[src/rtl/datapath_ctrl.sv]
// datapath_ctrl: command sequencer that converts NOP/LDI/ADDI/MVZB commands
// into register load/drive strobes and immediate operands for a small datapath.
// The strobes and immediates are decoded from the FSM state and the latched
// command registers. They never depend on the live command inputs.
// Optional build macro DATAPATH_CTRL_SINGLE_STEP_EN adds a 'step' input. With
// it, every execute-state transition waits for step=1.
module datapath_ctrl #(
   parameter int IMM_W = 8
) (
   input  logic             clock,
   input  logic             clear,
`ifdef DATAPATH_CTRL_SINGLE_STEP_EN
   input  logic             step,
`endif
   input  logic             cmd_valid,
   output logic             cmd_ready,
   input  logic [1:0]       cmd_op,
   input  logic [IMM_W-1:0] cmd_imm,
   output logic             busy,
   output logic             done,
   output logic             RAin,
   output logic             RBin,
   output logic             RZin,
   output logic             RAout,
   output logic             RBout,
   output logic             RZout,
   output logic [IMM_W-1:0] AddImmediate,
   output logic [IMM_W-1:0] RegisterAimmediate,
   output logic [7:0]       cmd_count
);

   typedef enum logic [1:0] {
      IDLE = 2'd0,
      EX1  = 2'd1,
      EX2  = 2'd2
   } state_t;

   typedef enum logic [1:0] {
      OP_NOP  = 2'b00,
      OP_LDI  = 2'b01,
      OP_ADDI = 2'b10,
      OP_MVZB = 2'b11
   } op_t;

   state_t           state, state_nx;
   op_t              op_q;
   logic [IMM_W-1:0] imm_q;
   logic [7:0]       count_q;
   logic             advance;

`ifdef DATAPATH_CTRL_SINGLE_STEP_EN
   assign advance = step;
`else
   assign advance = 1'b1;
`endif

   assign busy      = ~cmd_ready;
   assign cmd_count = count_q;

   // State register, command latch and completion counter; clear has priority.
   // Clear overrides an in-flight done, so an aborted command never counts.
   always_ff @(posedge clock) begin
      // NOTE: every register here uses <= so all of them update from
      // pre-edge values, independent of the statement order.
      if (clear) begin
         state   <= IDLE;
         op_q    <= OP_NOP;
         imm_q   <= '0;
         count_q <= '0;
      end else begin
         state <= state_nx;
         if (cmd_ready && cmd_valid) begin
            op_q  <= op_t'(cmd_op);
            imm_q <= cmd_imm;
         end
         if (done) count_q <= count_q + 8'd1;
      end
   end

   // Next-state and output decode from registered state and the latched command.
   always_comb begin
      // NOTE: every output gets a default first. A path that assigns
      // nothing then holds 0 and does not infer a latch.
      state_nx           = state;
      cmd_ready          = 1'b0;
      done               = 1'b0;
      RAin               = 1'b0;
      RBin               = 1'b0;
      RZin               = 1'b0;
      RAout              = 1'b0;
      RBout              = 1'b0;
      RZout              = 1'b0;
      AddImmediate       = '0;
      RegisterAimmediate = '0;
      case (state)
         IDLE: begin
            cmd_ready = 1'b1;
            if (cmd_valid) state_nx = EX1;
         end
         EX1: begin
            case (op_q)
               OP_LDI: begin
                  RAin               = 1'b1;
                  RegisterAimmediate = imm_q;
               end
               OP_ADDI: begin
                  RAout        = 1'b1;
                  RZin         = 1'b1;
                  AddImmediate = imm_q;
               end
               OP_MVZB: begin
                  RZout = 1'b1;
                  RBin  = 1'b1;
               end
               default: ;
            endcase
            if (advance) begin
               // ADDI continues into EX2. All other opcodes finish here.
               if (op_q == OP_ADDI) begin
                  state_nx = EX2;
               end else begin
                  state_nx = IDLE;
                  done     = 1'b1;
               end
            end
         end
         EX2: begin
            RZout = 1'b1;
            RBin  = 1'b1;
            if (advance) begin
               state_nx = IDLE;
               done     = 1'b1;
            end
         end
         default: state_nx = IDLE;
      endcase
   end

endmodule

[config.mk]
export PLATFORM = ihp-sg13g2
export DESIGN_NAME = datapath_ctrl
export DESIGN_NICKNAME = d
export VERILOG_FILES = /design/src/rtl/datapath_ctrl.sv
export SDC_FILE = /design/constraint.sdc
export NUM_CORES = 1
export LEC_CHECK = 0
export BUFFER_PORTS_ARGS = -buffer_cell sg13g2_buf_2
export CAP_MARGIN = 0
export CORE_MARGIN = 30
export CORE_UTILIZATION = 35
export CTS_CLUSTER_DIAMETER = 50
export CTS_CLUSTER_SIZE = 6
export DETAILED_ROUTE_END_ITERATION = 6
export PLACE_DENSITY_LB_ADDON = 0.05
export SLEW_MARGIN = 20
export SYNTH_ARGS = -nofsm -noshare
export SYNTH_HDL_FRONTEND = slang
export SYNTH_SLANG_ARGS = --single-unit
[constraint.sdc]
create_clock -name clock -period 1.15 [get_ports clock]
set_input_delay 0.0575 -clock clock [delete_from_list [all_inputs] [get_ports clock]]
set_output_delay 0.0575 -clock clock [all_outputs]
set_load 0.02 [all_outputs]
; ---- After elaboration in Yosys (flattened, before gate mapping)
; Cells that the tools add are included.
[totals]
register_bits = 20
in_bits = 13
out_inout_bits = 33
wordCells = 30
[classes]
add_sub_neg = 1
eq_ne = 6
mux = 16
bitwise = 1
reduce_logical = 2
[op_table]
columns = op, count
row1 = $mux W8, 4
row2 = $add A8 B1 Y8 const B, 1
row3 = $mux W1, 7
row4 = $eq A2 B2 Y1 const B, 3
row5 = $eq A2 B1 Y1 const B, 2
row6 = $mux W2, 2
row7 = $pmux W1 S2, 2
row8 = $pmux W2 S2, 1
row9 = $logic_not A2 Y1, 1
row10 = $ne A2 B2 Y1 const B, 1
row11 = $logic_and A1 B1 Y1, 1
row12 = $not A1 Y1, 1

; ---- Logic depth before layout (Yosys ltp)
; Gate-level depths: netlist of the first run.
[logic_depth]
depth_word = 3
ltp_mapped = 5
ltp_nobuf = 4

; ---- Worst setup path before layout of the first run
; No wires, ideal clock.
[synth_timing]
path_kind = register to register
startpoint = register count_q[1], in the netlist cmd_count[1]
endpoint = register count_q[7], in the netlist cmd_count[7]
setup_time_ns = 0.122
t_arrival_ns = 0.803
t_required_ns = 1.028
setup_slack_ns = 0.226
path_stages_with_launch = 5
n_path_buf = 0
period_less_slack_ns = 0.924
path_cell_list = dfrbpq_1 and3_1 nand2_1 nor3_1 mux2_1
[synth_between]
elab_chain_len = 1
[synth_lines]
columns = item, line_no
row1 = start: declaration, 48  ; logic [7:0] count_q;
row2 = start signal: assignment, 76  ; if (done) count_q <= count_q + 8'd1;
row3 = $add A8 B1 Y8, 76
; Every way passes these cells.
; A chain may end at the register's enable or synchronous reset.

; ---- Worst setup path in the final report of the first run
[layout_timing]
startpoint = register state[0]
endpoint = output AddImmediate[5]
[layout_between]
elab_chain_len = 2
[layout_lines]
columns = item, line_no
row1 = start: declaration, 45  ; state_t state, state_nx;
row2 = start signal: assignment, 71  ; state <= state_nx;
row3 = $eq A2 B1 Y1, 95  ; case (state)
row4 = $mux W8, 95
row5 = end: declaration, 27  ; output logic [IMM_W-1:0] AddImmediate,
; Every way passes these cells.

==> key figures, run 1 <==
Timing
  • Slew HR: 0.928
  • Max Transition Viols Final: 0
  • Tcrit/Tclk final: 0.926
  • Max-fanout violation count: 0
  • F_max: 939 MHz
  • Final Hold Viols: 0
  • Setup Skew: 0.00387 ns
  • Final Critical Period: 1.06 ns
  • RSZ-0062 raised after global routing: yes
  • Fin Setup TNS: 0 ns
  • Setup violators final: 0
  • Worst-Margin Slew: 0.181 ns

Drt
  • DRT Pass-1 Iters: 4
  • Routed Antenna Nets: 0
  • Via count: 956
  • Initial drt markers: 31
  • WL/cell: 23.1 um
  • Vias per Instance: 4.83
  • # DRC: 0
  • Final wirelength: 4570 um

Logic synthesis
  • Synth Instances: 126
  • Largest family of logic cells by synthesized area: simple AND/OR/NAND/NOR gates
  • Yosys top cell area share: 0.508
  • Simple-Gate Fraction of Synth Area: 0.320
  • Post-synth cell types: 23
  • Post-synthesis compound-gate area fraction: 0.0922
  • Sequential area share after synthesis: 0.508
  • XOR/XNOR Fraction of Synth Area: 0
  • Avg Inst Size Synth: 15.3 um2
  • Cell taking the most area after synthesis: dfrbpq_1
  • Top cells by area, synth: dfrbpq_1, nand2_1, and2_1
  • Synthesized cell area: 1930 um2
  • Post-synthesis mux area share: 0.0282
  • Yosys reg bits: 20
  • Yosys warns: 1

Pwr
  • Sw frac: 0.164
  • Pleak: 0.178 uW
  • Comb power frac: 0.075
  • Max VDD drop: 0.00393 V
  • Flop pwr share: 0.702
  • Sw Pwr: 230 uW
  • Internal power: 1170 uW
  • P per Cell Area: 546 nW/um2
  • Clock share of power: 0.223
  • Power Total: 1400 uW

Clock network
  • Sink Count: 20
  • H-tree levels: 2
  • Clock buffer depth: 2
  • Root buffer cell: buf_4
  • CTS Hold Bufs: 0
  • Clock slew at reported path FFs: 0.04 ns
  • Worst-skew pair later-pin latency: 0.19 ns
  • CTS Buf Count: 5
  • CTS tree: built

Floorplan
  • Full die area: 18,000 um2
  • Floorplan Core Area: 5310 um2
  • Die width: 134 um
  • Starting Density: 0.363
  • IO Count: 46
  • Num rows: 19
  • # Taps: 0
  • Die height: 134 um

Critical path
  • CP Depth: 6
  • Register-to-Register Path Depth: 6
  • Setup crit start kind: flop
  • Crit path cell chain: nor2b_2 > nand2_1 > nor2_2 > buf_4 > and2_1 > buf_2
  • Buffers plus inverters on the worst setup path: 2
  • CP top delay family: simple AND/OR/NAND/NOR gates
  • Max stage delay on crit path: 0.19 ns
  • CP max stage cell: dfrbpq_1
  • WS Path Type: reg -> out
  • CP Data Arrival Time: 1.01 ns
  • Critical Path Fanout Max: 8
  • Worst endpoint required time: 1.09 ns
  • Setup crit end kind: output port

Place
  • Routability cong.: 0.523
  • Port bufs: 44
  • DP HPWL: 3770 um

Global route
  • Antenna violations before repair: 0
  • Metal2 usage: 0.0829
  • Vias in the first global route: 1,044
  • Metal3 Use GR: 0.0623
  • Largest net degree at the start of global routing: 9
  • GRT Total Usage: 0.0358
  • Grt ovf: 0
  • Grt Metal4 use: 0
  • GRT Max-Usage Layer: Metal2
  • First-pass GRT wire length: 6840 um

Status
  • Status: finished clean

Cells and area
  • Antenna diodes: 0
  • Most common cell after layout, fill and taps aside: buf_2
  • Layout cell share with drive strength beyond 1: 0.283
  • Layout Nets: 213
  • Area grow syn2layout: 33.1%
  • Most frequent cells in the layout: buf_2, nand2_1, dfrbpq_1, tiehi, and2_1

Worst hold path
  • Worst Hold Class: in -> reg
  • Worst Hold Depth: 2

Run
  • Max-cap violations: 0
-- cells in the mapped netlist (all sizes together) --
cell type  count
nand2         25
dfrbpq        20
and2          17
a21oi         15
buf            8
nor2           7
nor2b          7
nor3           4
o21ai          4
or3            4
inv            3
mux2           3
nand3          3
nand2b         2
and3           1
nand4          1
tiehi          1
tielo          1
-- layer usage --
layer	up-vias	routed length, um
Metal1	545	-
Metal2	409	2320
Metal3	2	2250
Metal4	0	3
Metal5	-	0
-- sequential cells by signal, summed over array words and instances, names as in the netlist --
register	cells
state	2
op_q	2
imm_q	8
cmd_count	8
-- cell families after synthesis --
group           count (synthesis)
compound gates                 19
buf+inv                        11
flops                          20
mux                             3
other cells                     2
simple gates                   71
-- path summary, 6_finish.rpt --
check                               from         endpoint  slack (ns)
worst min-delay path               clear         imm_q[0]        0.03
worst max register to register  state[0]     cmd_count[4]        0.14
worst max-delay path            state[0]  AddImmediate[5]        0.09
worst min register to register  imm_q[7]         imm_q[7]        0.31
-- timing repair --
item | in CTS | in global routing
pin swaps | 0 | 1
resized for setup | 1 | 2
endpoints found under the setup margin | 7 | 15
setup buffers | 0 | 3
-- power by group through the flow --
stage / clock network, uW / registers [uW] / logic [uW]
after detailed placement: 0 / 995 / 104
after floorplan: 0 / 993 / 62.9
after CTS: 327 / 983 / 104
after global routing: 351 / 985 / 119
final: 313 / 983 / 105
after global placement: 0 / 994 / 102
-- through the flow --
stage / worst slack, ns / instance area (um2) / util / cells / hold WS (ns)
6_report: 0.0856 / 2570 / 0.484 / 198 / 0.0287
5_1_grt: -0.00192 / 2570 / 0.484 / 198 / 0.0281
2_1_floorplan: 0.226 / 2070 / - / 145 / 0.163
3_5_place_dp: 0.173 / 2460 / 0.464 / 190 / 0.224
3_3_place_gp: 0.206 / 2460 / 0.464 / 190 / 0.221
4_1_cts: 0.00108 / 2540 / 0.478 / 195 / 0.0252
-- area by class of cell --
class	count	area (um2)
Fill cell	348	2740
Sequential cell	20	980
Multi-Input combinational cell	93	849
Timing Repair Buffer	56	497
Tie cell	21	152
Clock buffer	5	72.6
Inverter	3	16.3
Note: power is estimated with default switching activity, not from simulation.
==> run 2: changes to the inputs <==
Settings changed: GPL_TIMING_DRIVEN set to 0, PLACE_DENSITY_LB_ADDON 0.05 to 0.25.
==> key figures, run 2 (same netlist as run 1, synthesis figures left out) <==
Status
  • Status: finished clean

Drt
  • Vias per Instance: 4.82 (-0.25%)
  • DRT Metal2 WL: 2680 um (+16%)
  • DRT Pass-1 Iters: 4 (unchanged)
  • DR WL Metal3: 2300 um (+2.1%)
  • # DRC: 0 (unchanged)
  • WL/cell: 24.3 um (+5.4%)
  • Routed Antenna Nets: 0 (unchanged)
  • Initial drt markers: 33 (+6.5%)
  • Wire length on Metal4: 60 um (+1900%)
  • Via count: 997 (+4.3%)
  • Final wirelength: 5040 um (+10%)

Critical path
  • CP Data Arrival Time: 1.00 ns (about the same)
  • Worst endpoint required time: 1.09 ns (about the same)
  • Setup crit start kind: flop
  • Crit path launch: state[0]
  • Worst r2r src: state[0]
  • Critical Path Fanout Max: 8 (unchanged)
  • Setup crit end kind: output port
  • WS Path Type: reg -> out

Timing
  • Final worst slack: 0.0879 ns (+0.00234 ns)
  • Setup Skew: 0.00293 ns (-0.000940 ns)
  • Final Critical Period: 1.06 ns (-0.00234 ns)
  • Slew HR: 0.924 (-0.00347)
  • Max-fanout violation count: 0 (unchanged)
  • Final Hold Viols: 0 (unchanged)
  • Hold slack: 0.0358 ns (+0.00711 ns)
  • F_max: 942 MHz (+0.22%)
  • RSZ-0062 raised after global routing: no
  • Setup violators final: 0 (unchanged)
  • Worst-Margin Slew: 0.190 ns (+0.00869 ns)
  • Tcrit/Tclk final: 0.924 (-0.00204)
  • Fin Setup TNS: 0 ns (unchanged)
  • Max Transition Viols Final: 0 (unchanged)

Place
  • Port bufs: 44 (unchanged)
  • DP HPWL: 4240 um (+12%)
  • Routability cong.: 0.531 (+1.5%)
  • DP Worst Slack: 0.0818 ns (-0.0914 ns)

Pwr
  • P per Cell Area: 527 nW/um2 (-3.5%)
  • Pleak: 0.175 uW (-2.0%)
  • Comb power frac: 0.083 (+0.008)
  • Max VDD drop: 0.00184 V (-53%)
  • Sw frac: 0.167 (+0.00256)
  • Internal power: 1180 uW (+0.83%)
  • Sw Pwr: 236 uW (+2.7%)
  • Flop pwr share: 0.695 (-0.007)
  • Clock share of power: 0.221 (-0.002)

Cells and area
  • Layout Nets: 222 (+4.2%)
  • Area grow syn2layout: 39.5%
  • Layout cell share with drive strength beyond 1: 0.304 (+0.0215)
  • Most frequent cells in the layout: buf_2, nand2_1, tiehi, dfrbpq_1, and2_1
  • Most common cell after layout, fill and taps aside: buf_2
  • Antenna diodes: 0 (unchanged)

Clock network
  • Clock slew at reported path FFs: 0.04 ns (about the same)
  • H-tree levels: 2 (unchanged)
  • Sink Count: 20 (unchanged)
  • Worst-skew pair later-pin latency: 0.19 ns (about the same)
  • Root buffer cell: buf_4
  • CTS Buf Count: 5 (unchanged)
  • Clock buffer depth: 2 (unchanged)
  • CTS tree: built
  • CTS Hold Bufs: 0 (unchanged)

Global route
  • GRT Total Usage: 0.0393 (+0.00353)
  • Antenna violations before repair: 0 (unchanged)
  • Largest net degree at the start of global routing: 9 (unchanged)
  • Vias in the first global route: 1,084 (+3.8%)
  • First-pass GRT wire length: 7540 um (+10%)
  • Grt ovf: 0 (unchanged)

Worst hold path
  • Worst Hold Class: in -> reg
  • HP Start: cmd_imm[6]

Floorplan
  • IO Count: 46 (unchanged)
  • Die width: 134 um (unchanged)
  • Num rows: 19 (unchanged)
  • # Taps: 0 (unchanged)
  • Full die area: 18,000 um2 (unchanged)
  • Die height: 134 um (unchanged)
  • Starting Density: 0.363 (unchanged)
  • Floorplan Core Area: 5310 um2 (unchanged)

Run
  • Max-cap violations: 0 (unchanged)
[run 2: changes by cell type in the layout (fill, tap and decap cells not counted)]
cell / change
buf_8: +3
nand2_1: -1
dfrbpq_1: -2
buf_1: +5
dfrbpq_2: +2
buf_2: +1
nand2_2: +1
[run 2: cell type report]
class | count | area, um2
plain buffers | 8 | 68.9
clock buffers | 5 | 72.6
fillers | 331 | 2620
inverters | 3 | 16.3
multi-input cells | 93 | 853
flip-flops and latches | 20 | 983
tie cells | 21 | 152
repair buffers | 57 | 544
[run 2: through the flow]
step | cell area (um2) | utilization | cells | total power (uW)
floorplan | 2070 | - | 145 | 1060
global route | 2690 | 0.507 | 207 | 1470
finish | 2690 | 0.507 | 207 | 1420
global placement | 2470 | 0.464 | 189 | 1100
CTS | 2610 | 0.492 | 202 | 1430
detailed placement | 2520 | 0.474 | 196 | 1110
[run 2: layer usage]
layer | GRT usage | vias to the layer above | part of all wire
Metal1 | - | 571 | -
Metal2 | 0.0977 | 412 | 0.53
Metal3 | 0.0633 | 14 | 0.46
Metal4 | 0 | 0 | 0.012
Metal5 | 0 | - | 0
[run 2: power groups by stage]
stage,Combinational [uW],Clock (uW),Sequential (uW)
after global routing,133,352,987
after floorplan,62.9,0,993
after global placement,102,0,993
after CTS,115,328,984
after detailed placement,113,0,995
final,118,314,986
[run 2: worst paths after layout]
kind	cells past startpoint	to	slack [ns]
worst max-delay path	6	AddImmediate[1]	0.09
worst min-delay path	3	imm_q[6]	0.04
worst max register to register	6	cmd_count[6]	0.14
worst min register to register	2	imm_q[0]	0.31
[run 2: timing repair]
item,4_1_cts,5_1_grt
setup buffers,1,5
resized for setup,5,7
hold endpoints to repair,0,0
pin swaps,1,4
endpoints found under the setup margin,16,19
[run 2: worst max-delay path, stage by stage, from the launching register on]
cell,delay (ns)
dfrbpq_2,0.20
nor2b_2,0.15
nand2_2,0.08
nor2_2,0.08
buf_8,0.10
and2_1,0.12
buf_8,0.09
==> run 3: changes to the inputs <==
Settings changed: BUFFER_PORTS_ARGS -buffer_cell sg13g2_buf_2 to -buffer_cell sg13g2_buf_1, CAP_MARGIN 0 to 20, SETUP_SLACK_MARGIN set to 0.5.
==> key figures, run 3 (same netlist as run 1, synthesis figures left out) <==
Clock network
  • CTS tree: built
  • CTS Buf Count: 5 (unchanged)
  • Clock slew at reported path FFs: 0.05 ns (about the same)
  • H-tree levels: 2 (unchanged)
  • CTS Hold Bufs: 0 (unchanged)
  • Sink Count: 20 (unchanged)
  • Root buffer cell: buf_4
  • Worst-skew pair later-pin latency: 0.19 ns (about the same)
  • Clock buffer depth: 2 (unchanged)

Cells and area
  • Layout Nets: 237 (+6.8%)
  • Antenna diodes: 0 (unchanged)
  • Multi-input gate area: 1020 um2 (+20%)
  • Area grow syn2layout: 82.6%
  • Final non-filler cell total: 225 (+8.7%)
  • Register Area: 994 um2 (+1.1%)
  • Most frequent cells in the layout: buf_1, buf_8, tiehi, and2_2, nand2_2
  • Layout cell share with drive strength beyond 1: 0.507 (+0.202)
  • Fillers: 270 (-18%)
  • Most common cell after layout, fill and taps aside: buf_1

Pwr
  • Comb power frac: 0.142 (+0.059)
  • Internal power: 1290 uW (+8.9%)
  • Sw frac: 0.179 (+0.0126)
  • Clock share of power: 0.227 (+0.006)
  • Flop pwr share: 0.630 (-0.065)
  • Max VDD drop: 0.00504 V (+170%)
  • Sw Pwr: 281 uW (+19%)
  • Pleak: 0.148 uW (-15%)
  • P per Cell Area: 445 nW/um2 (-16%)

Drt
  • DRT Pass-1 Iters: 4 (unchanged)
  • DR WL Metal3: 2140 um (-7.0%)
  • Initial drt markers: 40 (+21%)
  • DRT Metal2 WL: 3570 um (+33%)
  • Final wirelength: 5850 um (+16%)
  • Via count: 1,137 (+14%)
  • WL/cell: 26.0 um (+6.9%)
  • Routed Antenna Nets: 0 (unchanged)
  • # DRC: 0 (unchanged)
  • Vias per Instance: 5.05 (+4.9%)
  • Wire length on Metal4: 141 um (+140%)

Critical path
  • WS Path Type: reg -> reg
  • Register-to-Register Path Depth: 10 (+4)
  • Worst endpoint required time: 1.21 ns (+0.12 ns)
  • CP Data Arrival Time: 1.17 ns (+0.17 ns)
  • RR Endpoint: state[1]
  • Worst r2r src: state[0]
  • Critical Path Fanout Max: 4 (-4)
  • Setup crit end kind: flop
  • Flop2flop setup slack: 0.04 ns (-0.10 ns)
  • Setup crit start kind: flop

Timing
  • Slew HR: 0.912 (-0.0126)
  • Fin Setup TNS: 0 ns (unchanged)
  • Final Hold Viols: 0 (unchanged)
  • Final Critical Period: 1.11 ns (+0.0434 ns)
  • Worst-Margin Slew: 0.222 ns (+0.0316 ns)
  • Setup violators final: 0 (unchanged)
  • Tcrit/Tclk final: 0.961 (+0.0377)
  • Max Transition Viols Final: 0 (unchanged)
  • F_max: 905 MHz (-3.9%)
  • Setup Skew: 0.00678 ns (+0.00386 ns)
  • RSZ-0062 raised after global routing: yes
  • Max-fanout violation count: 0 (unchanged)

Place
  • DP HPWL: 4000 um (-5.7%)
  • Port bufs: 44 (unchanged)
  • Placed Cells: 196 (unchanged)
  • Routability cong.: 0.499 (-5.9%)

Status
  • Status: finished clean

Global route
  • Grt ovf: 0 (unchanged)
  • Antenna violations before repair: 0 (unchanged)
  • GRT Total Usage: 0.0433 (+0.00404)
  • Largest net degree at the start of global routing: 9 (unchanged)
  • First-pass GRT wire length: 8380 um (+11%)
  • Vias in the first global route: 1,166 (+7.6%)

Floorplan
  • IO Count: 46 (unchanged)
  • Die width: 134 um (unchanged)
  • Floorplan Core Area: 5310 um2 (unchanged)
  • Num rows: 19 (unchanged)
  • Die height: 134 um (unchanged)
  • # Taps: 0 (unchanged)
  • Starting Density: 0.363 (unchanged)
  • Full die area: 18,000 um2 (unchanged)

Worst hold path
  • HP Start: cmd_op[1]
  • Hold Crit Endpoint: op_q[1]
  • Worst Hold Class: in -> reg
  • Worst Hold Depth: 3 (unchanged)

Run
  • Max-cap violations: 0 (unchanged)
run 3: cell types whose count changed in the layout (fill, tap and decap cells not counted), moves of 6 or more:
cell,before,now
buf_2,47,13
buf_8,3,30
buf_1,14,34
and2_1,17,2
and2_2,0,15
nand2_1,24,11
nand2_2,1,14
a21oi_1,14,3
a21oi_2,1,12
dfrbpq_1,18,12
dfrbpq_2,2,8
run 3: metrics by stage:
step / util / setup slack (ns) / total power, uW / area (um2) / hold slack [ns]
after global routing: 0.663 / 0.000925 / 1610 / 3520 / 0.0344
after detailed placement: 0.486 / 0.0686 / 1120 / 2580 / 0.234
after global placement: 0.477 / 0.229 / 1110 / 2530 / 0.232
final: 0.663 / 0.0445 / 1570 / 3520 / 0.0346
after floorplan: - / 0.299 / 1080 / 2210 / 0.161
after CTS: 0.644 / 0.102 / 1550 / 3420 / 0.0332
run 3: cell type report:
class / count / share of cell area
inverter: 3 / 0.00876
buffer: 8 / 0.0314
sequential: 20 / 0.282
clock buffer: 8 / 0.0268
timing repair buffer: 72 / 0.318
multi-input combinational: 93 / 0.290
tie: 21 / 0.0433
run 3: worst max path at each step:
stage / from / cells past startpoint / slack, ns / endpoint
after floorplan: cmd_count[0] / 4 / 0.30 / cmd_count[6]
after global placement: state[0] / 5 / 0.23 / AddImmediate[7]
after detailed placement: state[0] / 6 / 0.07 / cmd_count[2]
after CTS: state[0] / 6 / 0.10 / AddImmediate[0]
after global routing: state[0] / 10 / 0.0009 / state[1]
final: state[0] / 10 / 0.04 / state[1]
run 3: power by group through the flow:
| stage | logic, uW | clock network [uW] | registers (uW) |
|---|---|---|---|
| after CTS | 205 | 356 | 987 |
| after detailed placement | 122 | 0 | 998 |
| after floorplan | 79.6 | 0 | 996 |
| final | 223 | 356 | 988 |
| after global routing | 239 | 381 | 989 |
| after global placement | 114 | 0 | 996 |
run 3: worst max-delay path, cell delays in order (launching register included):
cell	delay (ns)
dfrbpq_2	0.19
nor2b_2	0.15
nand2_2	0.09
buf_1	0.08
buf_1	0.07
buf_2	0.07
buf_1	0.06
buf_1	0.06
buf_1	0.07
buf_2	0.08
nor3_2	0.06
run 3: layer usage:
| layer | vias up | GRT usage | part of all wire |
|---|---|---|---|
| Metal3 | 16 | 0.0575 | 0.37 |
| Metal5 | - | 0 | 0 |
| Metal1 | 597 | - | - |
| Metal2 | 524 | 0.124 | 0.61 |
| Metal4 | 0 | 0 | 0.024 |
run 3: what timing repair did:
item	4_1_cts	5_1_grt
resized for setup	85	15
setup buffers	18	3
cloned	0	0
pin swaps	10	5
endpoints found under the setup margin	44	48
